==> src/rtl/cp0_regfile.sv <==
// CP0 architectural register file: commits MTC0 writes, runs the Count/Compare
// timer, records exception entry/ERET and produces the registered interrupt request.
package cp0_regfile_pkg;

  localparam int unsigned XLEN = 32;

  typedef logic [4:0] creg_addr_t;

  localparam creg_addr_t CREG_BADVADDR = 5'd8;
  localparam creg_addr_t CREG_COUNT    = 5'd9;
  localparam creg_addr_t CREG_COMPARE  = 5'd11;
  localparam creg_addr_t CREG_STATUS   = 5'd12;
  localparam creg_addr_t CREG_CAUSE    = 5'd13;
  localparam creg_addr_t CREG_EPC      = 5'd14;
  localparam creg_addr_t CREG_ERROREPC = 5'd30;

  typedef struct packed {
    logic [XLEN-1:0] badvaddr;
    logic [XLEN-1:0] count;
    logic [XLEN-1:0] compare;
    logic [XLEN-1:0] status;
    logic [XLEN-1:0] cause;
    logic [XLEN-1:0] epc;
    logic [XLEN-1:0] errorepc;
  } cp0_t;

endpackage

module cp0_regfile
  import cp0_regfile_pkg::*;
#(
  parameter int unsigned COUNT_DIV  = 2,
  parameter logic [31:0] STATUS_RST = 32'h0040_0000
) (
  input  logic             clk,
  input  logic             reset,
  input  logic             wr_en,
  input  creg_addr_t       wr_addr,
  input  logic [XLEN-1:0]  wr_data,
  input  logic             exc_valid,
  input  logic [4:0]       exc_code,
  input  logic [XLEN-1:0]  exc_pc,
  input  logic             exc_bd,
  input  logic             exc_badva_valid,
  input  logic [XLEN-1:0]  exc_badva,
  input  logic             eret,
  input  logic [5:0]       ext_int,
  output cp0_t             cp0,
  output logic             int_pending
);

  // Cause bit positions
  localparam int unsigned CAUSE_BD  = 31;
  localparam int unsigned CAUSE_TI  = 30;
  localparam int unsigned STAT_EXL  = 1;
  localparam int unsigned STAT_IE   = 0;

  // Only the software interrupt bits IP[1:0] are writable; the rest of Cause
  // is either hardware-owned or unimplemented (reads zero).
  localparam logic [XLEN-1:0] CAUSE_SW_MASK = 32'h0000_0300;

  cp0_t cp0_nxt;
  logic tick_phase;
  logic tick_phase_nxt;
  logic tick_last;
  logic mtc0;
  logic int_nxt;

  always_comb begin
    cp0_nxt        = cp0;
    mtc0           = wr_en & ~exc_valid & ~eret;
    tick_last      = (COUNT_DIV == 32'd1) || tick_phase;
    tick_phase_nxt = ~tick_last;

    if (tick_last) begin
      cp0_nxt.count = cp0.count + 32'd1;
    end

    // Software writes; Count write also restarts the divider phase
    if (mtc0) begin
      case (wr_addr)
        CREG_BADVADDR: cp0_nxt.badvaddr = wr_data;
        CREG_COUNT: begin
          cp0_nxt.count  = wr_data;
          tick_phase_nxt = 1'b0;
        end
        CREG_COMPARE:  cp0_nxt.compare  = wr_data;
        CREG_STATUS:   cp0_nxt.status   = wr_data;
        CREG_CAUSE:    cp0_nxt.cause    = (cp0.cause & ~CAUSE_SW_MASK) | (wr_data & CAUSE_SW_MASK);
        CREG_EPC:      cp0_nxt.epc      = wr_data;
        CREG_ERROREPC: cp0_nxt.errorepc = wr_data;
        default: ;
      endcase
    end

    // Timer interrupt: a Compare write clears TI even if a match happens now
    if (mtc0 && (wr_addr == CREG_COMPARE)) begin
      cp0_nxt.cause[CAUSE_TI] = 1'b0;
    end else if (cp0.count == cp0.compare) begin
      cp0_nxt.cause[CAUSE_TI] = 1'b1;
    end

    cp0_nxt.cause[15:10] = {ext_int[5] | cp0.cause[CAUSE_TI], ext_int[4:0]};

    if (exc_valid) begin
      if (!cp0.status[STAT_EXL]) begin
        cp0_nxt.epc             = exc_bd ? (exc_pc - 32'd4) : exc_pc;
        cp0_nxt.cause[CAUSE_BD] = exc_bd;
      end
      cp0_nxt.status[STAT_EXL] = 1'b1;
      cp0_nxt.cause[6:2]       = exc_code;
      if (exc_badva_valid) begin
        cp0_nxt.badvaddr = exc_badva;
      end
    end else if (eret) begin
      cp0_nxt.status[STAT_EXL] = 1'b0;
    end

    int_nxt = ~exc_valid & cp0.status[STAT_IE] & ~cp0.status[STAT_EXL] &
              (|(cp0.cause[15:8] & cp0.status[15:8]));
  end

  always_ff @(posedge clk) begin
    if (reset) begin
      cp0          <= '0;
      cp0.status   <= STATUS_RST;
      tick_phase   <= 1'b0;
      int_pending  <= 1'b0;
    end else begin
      cp0          <= cp0_nxt;
      tick_phase   <= tick_phase_nxt;
      int_pending  <= int_nxt;
    end
  end

endmodule

==> config.mk <==
export PLATFORM = ihp-sg13g2
export DESIGN_NAME = cp0_regfile
export DESIGN_NICKNAME = d
export VERILOG_FILES = /design/src/rtl/cp0_regfile.sv
export SDC_FILE = /design/constraint.sdc
export NUM_CORES = 1
export LEC_CHECK = 0
export ABC_AREA = 0
export BUFFER_PORTS_ARGS = -buffer_cell sg13g2_buf_2
export CAP_MARGIN = 20
export CORE_MARGIN = 17
export CORE_UTILIZATION = 40
export CTS_CLUSTER_SIZE = 4
export DETAILED_ROUTE_END_ITERATION = 12
export HOLD_SLACK_MARGIN = 0.05
export PLACE_DENSITY_LB_ADDON = 0.05
export SLEW_MARGIN = 10
export SYNTH_ARGS = -nofsm -noshare
export SYNTH_HDL_FRONTEND = slang
export SYNTH_SLANG_ARGS = --single-unit
==> constraint.sdc <==
create_clock -name clk -period 1.5 [get_ports clk]
set_clock_uncertainty 0.05 [all_clocks]
set_input_delay 0.075 -clock clk [delete_from_list [all_inputs] [get_ports clk]]
set_output_delay 0.075 -clock clk [all_outputs]
set_load 0.01 [all_outputs]
Word-level counts from Yosys, hierarchy flattened
Cells that the tools add are included.
{"block": "word_totals", "output_inout_bits": 225, "ram_bits": 0, "elab_cells": 73, "mem_bits_ro": 0, "inputBits": 119, "memories": 0, "latch_bits": 0, "regBits": 226}
{"block": "classes", "div": 0, "add_sub_neg": 2, "magnitude_cmp": 0, "eq_ne": 8, "mul": 0, "n_reduce_logical": 16, "n_shift": 0, "n_mux": 22, "bitwise": 12}
{"cell": "32-bit 2-to-1 mux", "n": 13}
{"cell": "224-bit 2-to-1 mux", "n": 1}
{"cell": "32-bit by 1-bit adder with 32-bit output (second input constant)", "n": 1}
{"cell": "32-bit == test", "n": 1}
{"cell": "32-bit by 10-bit bitwise OR with 32-bit output", "n": 1}
{"cell": "32-bit by 3-bit subtractor with 32-bit output (second input constant)", "n": 1}
{"cell": "5-bit by 4-bit == test with 1-bit output (second input constant)", "n": 6}
{"cell": "2-bit AND reduction", "n": 7}
{"cell": "8-bit AND", "n": 1}
{"cell": "2-bit nonzero test", "n": 4}
{"cell": "8-bit OR reduction", "n": 1}
{"cell": "1-bit 2-to-1 mux", "n": 7}
{"cell": "3-bit nonzero test", "n": 2}
{"cell": "1-bit AND", "n": 5}
{"cell": "5-bit == test (second input constant)", "n": 1}
{"cell": "5-bit 2-to-1 mux", "n": 1}
{"cell": "1-bit inverter", "n": 4}
{"cell": "2-bit OR reduction", "n": 1}
{"cell": "1-bit logical AND", "n": 1}
{"cell": "1-bit bitwise OR", "n": 1}

Longest topological paths before layout
Gate-level depths: netlist (run 1).
{"block": "depth", "depth_word": 6, "mapped_depth": 9, "ltp_nobuf": 5}

Least setup slack after synthesis (run 1)
OpenSTA, ideal clock, no wires.
{"block": "synth_timing", "kind": "flip-flop to flip-flop", "from": "reg cp0[160] (netlist name)", "to": "reg cp0[188] (netlist name)", "setup_slack_ns": 0.109, "path_stages_with_launch": 10, "setup_time_ns": 0.124, "required_ns": 1.326, "t_arrival_ns": 1.218, "path_cell_list": "dfrbpq_1 buf_8 nand4_1 buf_4 or4_1 buf_4 buf_16 nor4_1 xnor2_1 a21oi_1"}
{"block": "synth_via", "elab_chain_len": 4}
{"item": "from (decl)", "line_no": "48", "rtl": "output cp0_t cp0,"}
{"item": "from (signal assigned)", "line_no": "130", "rtl": "cp0 <= cp0_nxt;"}
{"item": "32-bit by 1-bit adder with 32-bit output *", "line_no": "76", "rtl": "cp0_nxt.count = cp0.count + 32'd1;"}
{"item": "32-bit 2-to-1 mux *", "line_no": "75", "rtl": "if (tick_last) begin"}
{"item": "32-bit 2-to-1 mux", "line_no": "81", "rtl": "case (wr_addr)"}
{"item": "224-bit 2-to-1 mux *", "line_no": "80", "rtl": "if (mtc0) begin"}
Every way passes the cells marked *; elsewhere a longest branch is shown, timed or not. The select of a mux whose other input is x is not followed.
A chain may end at the register's enable or synchronous reset.

Worst setup path in the final report (run 1)
{"block": "layout_timing", "from": "in exc_pc[5]", "to": "reg cp0[56] (netlist name)"}
{"block": "layout_via", "elab_chain_len": 4}
{"item": "from (decl)", "line_no": "42", "rtl": "input logic [XLEN-1:0] exc_pc,"}
{"item": "32-bit by 3-bit subtractor with 32-bit output", "line_no": "107", "rtl": "cp0_nxt.epc = exc_bd ? (exc_pc - 32'd4) : exc_pc;"}
{"item": "32-bit 2-to-1 mux", "line_no": "107"}
{"item": "32-bit 2-to-1 mux", "line_no": "106", "rtl": "if (!cp0.status[STAT_EXL]) begin"}
{"item": "32-bit 2-to-1 mux", "line_no": "105", "rtl": "if (exc_valid) begin"}
Every way passes these cells.

==> results of run 1 <==
-- cell usage after synthesis (11+ instances only) --
cell type / count / area share [%]
sg13g2_nand3_1: 18 / 0.80
sg13g2_xnor2_1: 68 / 4.9
sg13g2_dfrbpq_1: 209 / 50
sg13g2_a21oi_1: 146 / 6.5
sg13g2_buf_4: 17 / 1.2
sg13g2_a221oi_1: 40 / 2.9
sg13g2_mux2_1: 15 / 1.3
sg13g2_xor2_1: 11 / 0.78
sg13g2_nand4_1: 23 / 1.2
sg13g2_and2_1: 13 / 0.58
sg13g2_o21ai_1: 88 / 3.9
sg13g2_nor2_1: 63 / 2.2
sg13g2_buf_1: 110 / 3.9
sg13g2_buf_2: 27 / 1.2
sg13g2_nor3_1: 37 / 1.6
sg13g2_nor2b_1: 39 / 1.7
sg13g2_nand2_1: 229 / 8.2
sg13g2_nor4_1: 23 / 1.2
-- routing by layer --
metal   wire (µm)  vias to the layer above  part of all wire (%)  track usage, %
Metal5         17                        -                 0.027               0
Metal4       1840                        2                   3.0           0.370
Metal3      27500                      234                    44            19.0
Metal1          -                     5798                     -               -
Metal2      33000                     5160                    53            29.1
-- critical path, cell delays in order --
cell and delay, ns:
sg13g2_dlygate4sd3_1 0.36, sg13g2_buf_2 0.10, sg13g2_or4_1 0.20, sg13g2_or4_1 0.20, sg13g2_nor4_1 0.34, sg13g2_xnor2_1 0.21
sg13g2_a21oi_1 0.10
-- worst paths after layout --
| path | startpoint | endpoint |
|---|---|---|
| max | exc_pc[5] | cp0[56]$_SDFF_PP0_ |
| min | wr_addr[1] | cp0[47]$_SDFF_PP0_ |
| max reg2reg | cp0[166]$_SDFF_PP0_ | cp0[191]$_SDFF_PP0_ |
| min reg2reg | cp0[14]$_SDFFE_PP0P_ | cp0[14]$_SDFFE_PP0P_ |
-- power by group through the flow --
| stage | Sequential, µW | Combinational (µW) | Clock, µW |
|---|---|---|---|
| global placement | 7850 | 894 | 0 |
| CTS | 7790 | 1130 | 8110 |
| finish | 7790 | 1140 | 8080 |
| detailed placement | 7850 | 897 | 0 |
| floorplan | 7860 | 451 | 0 |
| global route | 7800 | 1250 | 8360 |
-- flip-flops by register name (all words and copies together) (netlist names) --
| name | count |
|---|---|
| tick_last | 1 |
| cp0 | 207 |
| int_pending | 1 |
-- stage by stage --
stage	TNS [ns]	hold WS, ns	setup slack (ns)
floorplan	0	0.115	0.109
global placement	0	0.179	0.0250
detailed placement	-0.0586	0.178	-0.0206
CTS	0	0.0530	0.00368
global route	-0.00280	0.0690	-0.00280
finish	0	0.0743	0.0535
-- cells by family after synthesis --
| logic type | synth area share [%] |
|---|---|
| AOI/OAI and AO/OA | 14.0 |
| xor gates and xnor gates | 5.63 |
| buffers and inverters | 7.41 |
| DFF | 50.3 |
| muxes | 1.34 |
| other | 0.0713 |
| and+or+nand+nor | 21.3 |
-- what timing repair did --
| action | CTS | global route |
|---|---|---|
| resized for setup | 0 | 10 |
| endpoints found under the setup margin | 0 | 32 |
| endpoints found under the hold margin | 206 | 0 |
| setup buffers | 0 | 5 |
| hold buffers | 139 | 0 |
-- final cells by class --
class                   count  area [µm²]
clock inverters             2        12.7
flip-flops and latches    209       10200
tie cells                 226        1640
fillers                  2687       20100
multi-input cells         881        8650
inverters                  10        54.4
repair buffers            644        6770
clock buffers              65        2750
==> metrics.log, run 1 <==
[metrics] outcome: complete, no violations
[metrics] fraction of power consumed by combinational cells: ~6.7%
[metrics] input/output buffers: around 330
[metrics] number of endpoints failing setup at the final stage: 0
[metrics] instance area at placement: approximately 0.025 mm²
[metrics] number of warnings issued by yosys: 1
[metrics] Max Fanout on Critical Path: 6
[metrics] power per cell area: between 500 and 600 mW/mm²
[metrics] flops & latches, synth: 209
[metrics] Switching Fraction: between 10% and 20%
[metrics] Starting Density: between 40% and 50%
[metrics] count of non-filler cells in the finished layout: approximately 2000
[metrics] antenna diode count: 0
[metrics] clock share of power: 47.5%
[metrics] Vias/cell: between 5 and 6
[metrics] TAP cells: 0
[metrics] register share of total power: a little under half
[metrics] synthesis-to-finish area growth: 48.0%
[metrics] master cell of the clock root buffer: sg13g2_buf_8
[metrics] dominant register cell in the synthesized netlist: sg13g2_dfrbpq_1
[metrics] largest net degree at the start of global routing: 9
[metrics] startpoint types: primary input
[metrics] floorplan core area: 0.0502 mm²
[metrics] worst hold path cell count: 5
[metrics] Post-Syn Area: just over 0.02 mm²
[metrics] antenna violations before repair: 0
[metrics] placed cells: ~1800
[metrics] violation count after the first detailed-route iteration: between 600 and 700
[metrics] worst-case clock buffer depth: 3
[metrics] IO Count: between 300 and 400
[metrics] total vias in the final route: 11200
[metrics] estimated wirelength of the detail-placed design: roughly 48000 µm
[metrics] drt total wl: ~62000 µm
[metrics] depth of the worst register-to-register path: 6
[metrics] post-synth cell types: 35
[metrics] number of max-fanout violations in the final report: 0
[metrics] post-synthesis sequential area ratio: 50.3%
[metrics] Clock H-tree levels: 3
[metrics] average detailed-routed wire length per instance: between 30 and 40 µm
[metrics] Tot GR Track Use: 11.9%
[metrics] later-pin clock latency in the skew report: 0.33 ns
[metrics] WS Path Type: in -> reg
[metrics] time the final worst path needs with I/O delays and setup: 1.45 ns
[metrics] Maximum Capacitance Violations: 0
[metrics] element type at the critical path end: flip-flop
[metrics] number of core rows: 59
[metrics] total clock buffers created by CTS: 62
[metrics] final core utilization: between 50 and 60%
[metrics] internal cell power: roughly 14000 µW
[metrics] DRC Markers: 0
[metrics] clock input transition at the sequential cells of the worst setup and hold paths: roughly 0.020 ns
[metrics] Total Die Area: slightly below 0.07 mm²
[metrics] number of instances in the synthesized netlist: ~1300
[metrics] overflow left after global routing: 0
[metrics] synthesized area per cell: about 16 µm²
[metrics] Slew headroom: between 80 and 90%
[metrics] maximum VDD drop: between 20 and 30 mV
[metrics] net switching component of the power: just under 3000 µW
[metrics] final instance area: 0.0301 mm²
[metrics] required time worst endpoint: roughly 1.7 ns
[metrics] most frequent cells in the layout: 350 x sg13g2_buf_2, 229 x sg13g2_nand2_1, 209 x sg13g2_dfrbpq_1, 209 x sg13g2_tiehi, 146 x sg13g2_a21oi_1
[metrics] Final Max Slew Viols: 0
[metrics] Highest Clock Rate: 691 MHz
[metrics] Static Leak: between 1 and 1.5 µW
[metrics] most frequent standard cell in the layout excluding fill and tap cells: sg13g2_buf_2
[metrics] post-detailed-route count of antenna-violating nets: 0
[metrics] transition time at the pin with the least slew margin: around 0.36 ns
[metrics] overall power after layout: ~17000 µW
[metrics] CTS tree: built
[metrics] FF-to-FF setup slack: 0.06 ns
[metrics] iteration count of the initial detailed-routing pass: 5
[metrics] vias in the first global route: about 12000
[metrics] critical path arrival: about 1.6 ns
[metrics] fraction of final layout cells sized beyond drive strength 1: 22.1%
[metrics] layout net count: about 2200
[metrics] hold violation count in the final report: 0
[metrics] width of the die: 260 µm
[metrics] final weighted congestion in routability-driven placement: approximately 0.55
[metrics] die boundary height: roughly 260 µm
[metrics] Sinks on Clock Net: between 200 and 250
[metrics] worst min-delay path class: in -> reg
[metrics] period utilisation layout: a little over nine tenths
[metrics] wire length of the first global-routing pass: between 90000 and 100000 µm
(Power assumes the default switching activity.)
==> run 2: changes to the inputs <==
--- a/config.mk
+++ b/config.mk
@@ -8,7 +8,6 @@
 export ABC_AREA = 0
 export BUFFER_PORTS_ARGS = -buffer_cell sg13g2_buf_2
 export CAP_MARGIN = 20
-export CORE_MARGIN = 17
 export CORE_UTILIZATION = 40
 export CTS_CLUSTER_SIZE = 4
 export DETAILED_ROUTE_END_ITERATION = 12
==> run 2 against run 1 <==
Die area is 0.77% higher. First-iteration DRC count is 7.1% higher. Cell count is 0.98% higher.
==> metrics.log, run 2 (synthesis gave the netlist of run 1 again) <==
[metrics] outcome: complete, no violations (unchanged)
[metrics] most frequent cells in the layout: 352 x sg13g2_buf_2, 229 x sg13g2_nand2_1, 209 x sg13g2_dfrbpq_1, 209 x sg13g2_tiehi, 151 x sg13g2_buf_1 (was 350 x sg13g2_buf_2, 229 x sg13g2_nand2_1, 209 x sg13g2_dfrbpq_1, 209 x sg13g2_tiehi, 146 x sg13g2_a21oi_1)
[metrics] drt total wl: 62100 µm (was 62300 µm)
[metrics] FF-to-FF setup slack: 0.08 ns (was 0.06 ns)
[metrics] launch instance of the worst min-delay path: reset (was wr_addr[1])
[metrics] final instance area: 0.0302 mm² (was 0.0301 mm²)
[metrics] register share of total power: 45.8% (about the same)
[metrics] die boundary height: 261 µm (was 260 µm)
[metrics] WS Path Type: in -> reg (unchanged)
[metrics] Vias/cell: 5.46 (was 5.50)
[metrics] final weighted congestion in routability-driven placement: 0.557 (was 0.553)
[metrics] number of endpoints failing setup at the final stage: 0 (unchanged)
[metrics] overflow left after global routing: 0 (unchanged)
[metrics] placed cells: 1843 (was 1826)
[metrics] Max Fanout on Critical Path: 8 (was 6)
[metrics] master cell of the clock root buffer: sg13g2_buf_8 (unchanged)
[metrics] estimated wirelength of the detail-placed design: 48400 µm (was 47900 µm)
[metrics] number of max-fanout violations in the final report: 0 (unchanged)
[metrics] wire length of the first global-routing pass: 90200 µm (was 91000 µm)
[metrics] Sinks on Clock Net: 209 (unchanged)
[metrics] CTS tree: built (unchanged)
[metrics] total clock buffers created by CTS: 62 (unchanged)
[metrics] Final Max Slew Viols: 0 (unchanged)
[metrics] Total Die Area: 0.0679 mm² (was 0.0674 mm²)
[metrics] average detailed-routed wire length per instance: 30.2 µm (was 30.6 µm)
[metrics] fraction of power consumed by combinational cells: 6.7% (about the same)
[metrics] transition time at the pin with the least slew margin: 0.290 ns (was 0.356 ns)
[metrics] overall power after layout: 17000 µW (about the same)
[metrics] vias in the first global route: 11400 (was 11500)
[metrics] Starting Density: 40.5% (unchanged)
[metrics] post-detailed-route count of antenna-violating nets: 0 (unchanged)
[metrics] flip-flop count of the largest register, all copies and words added: 207 (unchanged)
[metrics] antenna violations before repair: 0 (unchanged)
[metrics] internal cell power: 14100 µW (about the same)
[metrics] synthesis-to-finish area growth: 48.6% (was 48.0%)
[metrics] fraction of final layout cells sized beyond drive strength 1: 21.7% (was 22.1%)
[metrics] critical path arrival: 1.59 ns (was 1.60 ns)
[metrics] Clock H-tree levels: 3 (unchanged)
[metrics] Static Leak: 1.47 µW (about the same)
[metrics] DRC Markers: 0 (unchanged)
[metrics] floorplan core area: 0.0502 mm² (unchanged)
[metrics] power per cell area: 563 mW/mm² (was 565 mW/mm²)
[metrics] IO Count: 344 (unchanged)
[metrics] later-pin clock latency in the skew report: 0.33 ns (about the same)
[metrics] setup repair after global routing missed its margin: true
[metrics] count of non-filler cells in the finished layout: 2057 (was 2037)
[metrics] number of core rows: 59 (unchanged)
[metrics] net switching component of the power: 2920 µW (was 2930 µW)
[metrics] largest net degree at the start of global routing: 9 (unchanged)
[metrics] clock input transition at the sequential cells of the worst setup and hold paths: 0.02 ns (about the same)
[metrics] instance area at placement: 0.0251 mm² (was 0.0250 mm²)
[metrics] Maximum Capacitance Violations: 0 (unchanged)
[metrics] period utilisation layout: 95.2% (was 96.4%)
[metrics] layout net count: 2173 (was 2153)
[metrics] hold violation count in the final report: 0 (unchanged)
[metrics] Switching Fraction: 17.1% (was 17.2%)
[metrics] most frequent standard cell in the layout excluding fill and tap cells: sg13g2_buf_2 (unchanged)
[metrics] Highest Clock Rate: 700 MHz (was 691 MHz)
[metrics] TAP cells: 0 (unchanged)
[metrics] iteration count of the initial detailed-routing pass: 4 (was 5)
[metrics] input/output buffers: 326 (unchanged)
[metrics] startpoint of the most critical setup path: exc_valid (was exc_pc[5])
[metrics] Tot GR Track Use: 11.8% (was 11.9%)
[metrics] worst min-delay path class: in -> reg (unchanged)
[metrics] antenna diode count: 0 (unchanged)
[metrics] worst-case clock buffer depth: 3 (unchanged)
[metrics] total vias in the final route: 11200 (about the same)
[metrics] Biggest register: cp0 (unchanged)
[metrics] startpoint types: primary input (unchanged)
[metrics] width of the die: 261 µm (was 260 µm)
[metrics] start of the worst register-to-register path: cp0[166]$_SDFF_PP0_ (unchanged)
[metrics] element type at the critical path end: flip-flop (unchanged)
[metrics] total negative slack for setup checks: 0 ns (unchanged)
[metrics] maximum VDD drop: 11.9 mV (was 28.0 mV)
[metrics] time the final worst path needs with I/O delays and setup: 1.43 ns (was 1.45 ns)
[metrics] required time worst endpoint: 1.66 ns (was 1.65 ns)
[metrics] violation count after the first detailed-route iteration: 646 (was 603)
[metrics] Slew headroom: 88.4% (was 85.8%)
[metrics] clock share of power: 47.4% (was 47.5%)
run 2: final timing paths:
| path | to | cells past startpoint |
|---|---|---|
| min | cp0[55]$_SDFF_PP0_ | 3 |
| max reg2reg | cp0[186]$_SDFF_PP0_ | 6 |
| min reg2reg | cp0[35]$_SDFF_PP0_ | 2 |
| max | cp0[196]$_SDFF_PP0_ | 11 |
run 2: worst max-delay path: stages:
cell and delay, ns:
sg13g2_buf_2 0.10, sg13g2_or2_2 0.19, sg13g2_nor4_1 0.15, sg13g2_buf_1 0.15, sg13g2_buf_8 0.11, sg13g2_buf_2 0.08, sg13g2_buf_2 0.11, sg13g2_buf_1 0.09
sg13g2_a221oi_1 0.07, sg13g2_nor2_1 0.09, sg13g2_dlygate4sd3_1 0.37
run 2: metrics by stage:
step	hold WS [ns]	utilization, %	setup WS, ns
after CTS	0.0593	60.1	0.0358
after global routing	0.0808	60.2	-0.0120
after floorplan	0.115	-	0.109
final	0.0766	60.2	0.0720
after detailed placement	0.179	49.9	-0.00616
after global placement	0.179	49.9	0.0633
run 2: area by class of cell:
class / instances / area (µm²)
fillers: 2696 / 20000
tie cells: 226 / 1640
clock buffers: 65 / 2750
repair buffers: 664 / 6940
clock inverters: 2 / 12.7
inverters: 10 / 54.4
flip-flops and latches: 209 / 10200
multi-input cells: 881 / 8590
run 2: power by group through the flow:
stage / registers (µW) / logic, µW / clock network [µW]
CTS: 7800 / 1140 / 8120
finish: 7800 / 1150 / 8070
floorplan: 7860 / 451 / 0
global placement: 7850 / 893 / 0
detailed placement: 7850 / 897 / 0
global route: 7800 / 1260 / 8370
run 2: repair_timing:
item / CTS / global route
gates resized for setup: 0 / 4
setup buffers: 0 / 3
setup endpoints to repair: 0 / 22
hold buffers: 144 / 0
hold endpoints to repair: 205 / 0
run 2: layer usage:
layer,track usage [%],routed length [µm],vias up
Metal1,-,-,5852
Metal2,29.1,32700,5130
Metal3,18.8,27500,249
Metal4,0.254,1860,2
Metal5,0,4,-
==> run 3: changes to the inputs <==
==> constraint.sdc (replaced) <==
create_clock -name clk -period 1.7 [get_ports clk]
set_clock_uncertainty 0.05 [all_clocks]
set_input_delay 0 -clock clk [delete_from_list [all_inputs] [get_ports clk]]
set_output_delay 0 -clock clk [all_outputs]
set_load 0.01 [all_outputs]
==> run 3 against run 2 <==
First-iteration DRC count is 1.7% higher. Critical path depth is 2 lower. Core utilization increased by 0.13 points. Clock power fell by 11%. Cell area is 0.22% higher. Sequential cell count is the same. Via count increased by 0.86%. Clock-buffer cell count unchanged. Die area unchanged. Total power shrank 11%. Critical path type unchanged. Critical endpoint is now cp0[54]$_SDFF_PP0_. Largest power group unchanged.
==> metrics.log, run 3 (synthesis gave the netlist of run 1 again) <==
[metrics] drt total wl: 62800 µm (was 62100 µm)
[metrics] Sinks on Clock Net: 209 (unchanged)
[metrics] TAP cells: 0 (unchanged)
[metrics] element type at the critical path end: flip-flop (unchanged)
[metrics] Starting Density: 40.5% (unchanged)
[metrics] clock share of power: 47.4% (about the same)
[metrics] post-detailed-route count of antenna-violating nets: 0 (unchanged)
[metrics] hold violation count in the final report: 0 (unchanged)
[metrics] total clock buffers created by CTS: 62 (unchanged)
[metrics] CTS tree: built (unchanged)
[metrics] synthesis-to-finish area growth: 48.9% (was 48.6%)
[metrics] worst hold endpoint: cp0[77]$_SDFF_PP0_ (was cp0[55]$_SDFF_PP0_)
[metrics] maximum VDD drop: 36.3 mV (was 11.9 mV)
[metrics] largest net degree at the start of global routing: 9 (unchanged)
[metrics] R2R Path End: cp0[188]$_SDFF_PP0_ (was cp0[186]$_SDFF_PP0_)
[metrics] input/output buffers: 326 (unchanged)
[metrics] total vias in the final route: 11300 (was 11200)
[metrics] fraction of final layout cells sized beyond drive strength 1: 21.5% (was 21.7%)
[metrics] overflow left after global routing: 0 (unchanged)
[metrics] Tot GR Track Use: 11.9% (was 11.8%)
[metrics] DRC Markers: 0 (unchanged)
[metrics] number of endpoints failing setup at the final stage: 0 (unchanged)
[metrics] count of non-filler cells in the finished layout: 2043 (was 2057)
[metrics] violation count after the first detailed-route iteration: 657 (was 646)
[metrics] transition time at the pin with the least slew margin: 0.342 ns (was 0.290 ns)
[metrics] wire length of the first global-routing pass: 91000 µm (was 90200 µm)
[metrics] startpoint of the most critical setup path: exc_pc[5] (was exc_valid)
[metrics] antenna diode count: 0 (unchanged)
[metrics] clock input transition at the sequential cells of the worst setup and hold paths: 0.02 ns (about the same)
[metrics] startpoint types: primary input (unchanged)
[metrics] antenna violations before repair: 0 (unchanged)
[metrics] number of max-fanout violations in the final report: 0 (unchanged)
[metrics] floorplan core area: 0.0502 mm² (unchanged)
[metrics] period utilisation layout: between 90 and 100%
[metrics] master cell of the clock root buffer: sg13g2_buf_8 (unchanged)
[metrics] net switching component of the power: 2620 µW (was 2920 µW)
[metrics] Clock H-tree levels: 3 (unchanged)
[metrics] most frequent cells in the layout: 349 x sg13g2_buf_2, 228 x sg13g2_nand2_1, 209 x sg13g2_dfrbpq_1, 209 x sg13g2_tiehi, 168 x sg13g2_dlygate4sd3_1 (was 352 x sg13g2_buf_2, 229 x sg13g2_nand2_1, 209 x sg13g2_dfrbpq_1, 209 x sg13g2_tiehi, 151 x sg13g2_buf_1)
[metrics] time the final worst path needs with I/O delays and setup: around 1.7 ns
[metrics] Final Max Slew Viols: 0 (unchanged)
[metrics] final weighted congestion in routability-driven placement: 0.562 (was 0.557)
[metrics] critical path arrival: 1.84 ns (was 1.59 ns)
[metrics] Total Die Area: 0.0679 mm² (unchanged)
[metrics] FF-to-FF setup slack: 0.16 ns (was 0.08 ns)
[metrics] width of the die: 261 µm (unchanged)
[metrics] die boundary height: 261 µm (unchanged)
[metrics] placed cells: 1805 (was 1843)
[metrics] Max Fanout on Critical Path: 6 (was 8)
[metrics] flip-flop count of the largest register, all copies and words added: 207 (unchanged)
[metrics] depth of the worst register-to-register path: 6 (unchanged)
[metrics] required time worst endpoint: 1.85 ns (was 1.66 ns)
[metrics] estimated wirelength of the detail-placed design: 48100 µm (was 48400 µm)
[metrics] internal cell power: 12500 µW (was 14100 µW)
[metrics] worst hold path cell count: 3 (unchanged)
[metrics] IO Count: 344 (unchanged)
[metrics] most frequent standard cell in the layout excluding fill and tap cells: sg13g2_buf_2 (unchanged)
[metrics] fraction of power consumed by combinational cells: 6.9% (was 6.7%)
[metrics] WS Path Type: in -> reg (unchanged)
[metrics] launch instance of the worst min-delay path: ext_int[3] (was reset)
[metrics] register share of total power: 45.6% (was 45.8%)
[metrics] Biggest register: cp0 (unchanged)
[metrics] worst-case clock buffer depth: 3 (unchanged)
[metrics] layout net count: 2159 (was 2173)
[metrics] average detailed-routed wire length per instance: 30.7 µm (was 30.2 µm)
[metrics] worst min-delay path class: in -> reg (unchanged)
[metrics] number of core rows: 59 (unchanged)
[metrics] power per cell area: 498 mW/mm² (was 563 mW/mm²)
[metrics] Switching Fraction: 17.3% (was 17.1%)
[metrics] worst hold margin: 0.157 ns (was 0.0766 ns)
[metrics] vias in the first global route: 11700 (was 11400)
[metrics] start of the worst register-to-register path: cp0[173]$_SDFF_PP0_ (was cp0[166]$_SDFF_PP0_)
[metrics] Highest Clock Rate: 591 MHz
[metrics] later-pin clock latency in the skew report: 0.33 ns (about the same)
[metrics] iteration count of the initial detailed-routing pass: 4 (unchanged)
[metrics] outcome: complete, no violations (unchanged)
[metrics] Maximum Capacitance Violations: 0 (unchanged)
[metrics] Slew headroom: 86.4% (was 88.4%)
[metrics] Vias/cell: 5.55 (was 5.46)
[metrics] Static Leak: 1.46 µW (was 1.47 µW)
## run 3: layout make-up
type,instances,area [µm²]
timing repair buffer,650,6960
inverter,10,54.4
fill,2677,19900
sequential,209,10200
tie,226,1640
multi-input combinational,881,8640
clock inverter,2,12.7
clock buffer,65,2750
## run 3: per-stage QoR
stage	instance area [µm²]	utilization (%)	total power, µW	setup slack (ns)	setup TNS [ns]
floorplan	22000	-	7340	0.309	0
global placement	24700	49.2	7700	0.254	0
detailed placement	24700	49.2	7710	0.167	0
CTS	30200	60.2	15100	0.0106	0
global route	30300	60.3	15500	-0.00601	-0.00601
finish	30300	60.3	15100	0.00890	0
## run 3: what timing repair did
action,4_1_cts,5_1_grt
setup endpoints to repair,0,40
setup buffers,0,3
gates resized for setup,0,10
hold buffers,168,0
hold endpoints to repair,206,0
## run 3: critical path: stages
cell and delay (ns):
sg13g2_dlygate4sd3_1 0.36, sg13g2_buf_2 0.11, sg13g2_or4_1 0.21, sg13g2_or4_1 0.27, sg13g2_buf_1 0.11, sg13g2_nor4_1 0.18
sg13g2_xnor2_1 0.10, sg13g2_dlygate4sd3_1 0.39, sg13g2_a221oi_1 0.11
## run 3: worst max-delay path by stage
stage,end,slack [ns],cells past startpoint
final,cp0[54]$_SDFF_PP0_,0.009,9
after global routing,cp0[54]$_SDFF_PP0_,-0.006,9
after CTS,cp0[202]$_SDFF_PP0_,0.01,11
after detailed placement,cp0[188]$_SDFF_PP0_,0.17,6
after global placement,cp0[190]$_SDFF_PP0_,0.25,6
after floorplan,cp0[188]$_SDFF_PP0_,0.31,9
## run 3: routing by layer
layer,vias up,share of wire (%),wire length [µm],track usage (%)
Metal5,-,0,0,0
Metal4,0,2.3,1450,0.0890
Metal3,238,45,28400,19.3
Metal2,5294,52,32900,29.1
Metal1,5798,-,-,-
## run 3: power by group through the flow
stage          Combinational (µW)  Clock, µW  Sequential, µW
6_report                     1040       7160            6880
5_1_grt                      1140       7420            6890
4_1_cts                      1030       7190            6880
3_5_place_dp                  779          0            6930
3_3_place_gp                  775          0            6930
2_1_floorplan                 398          0            6940
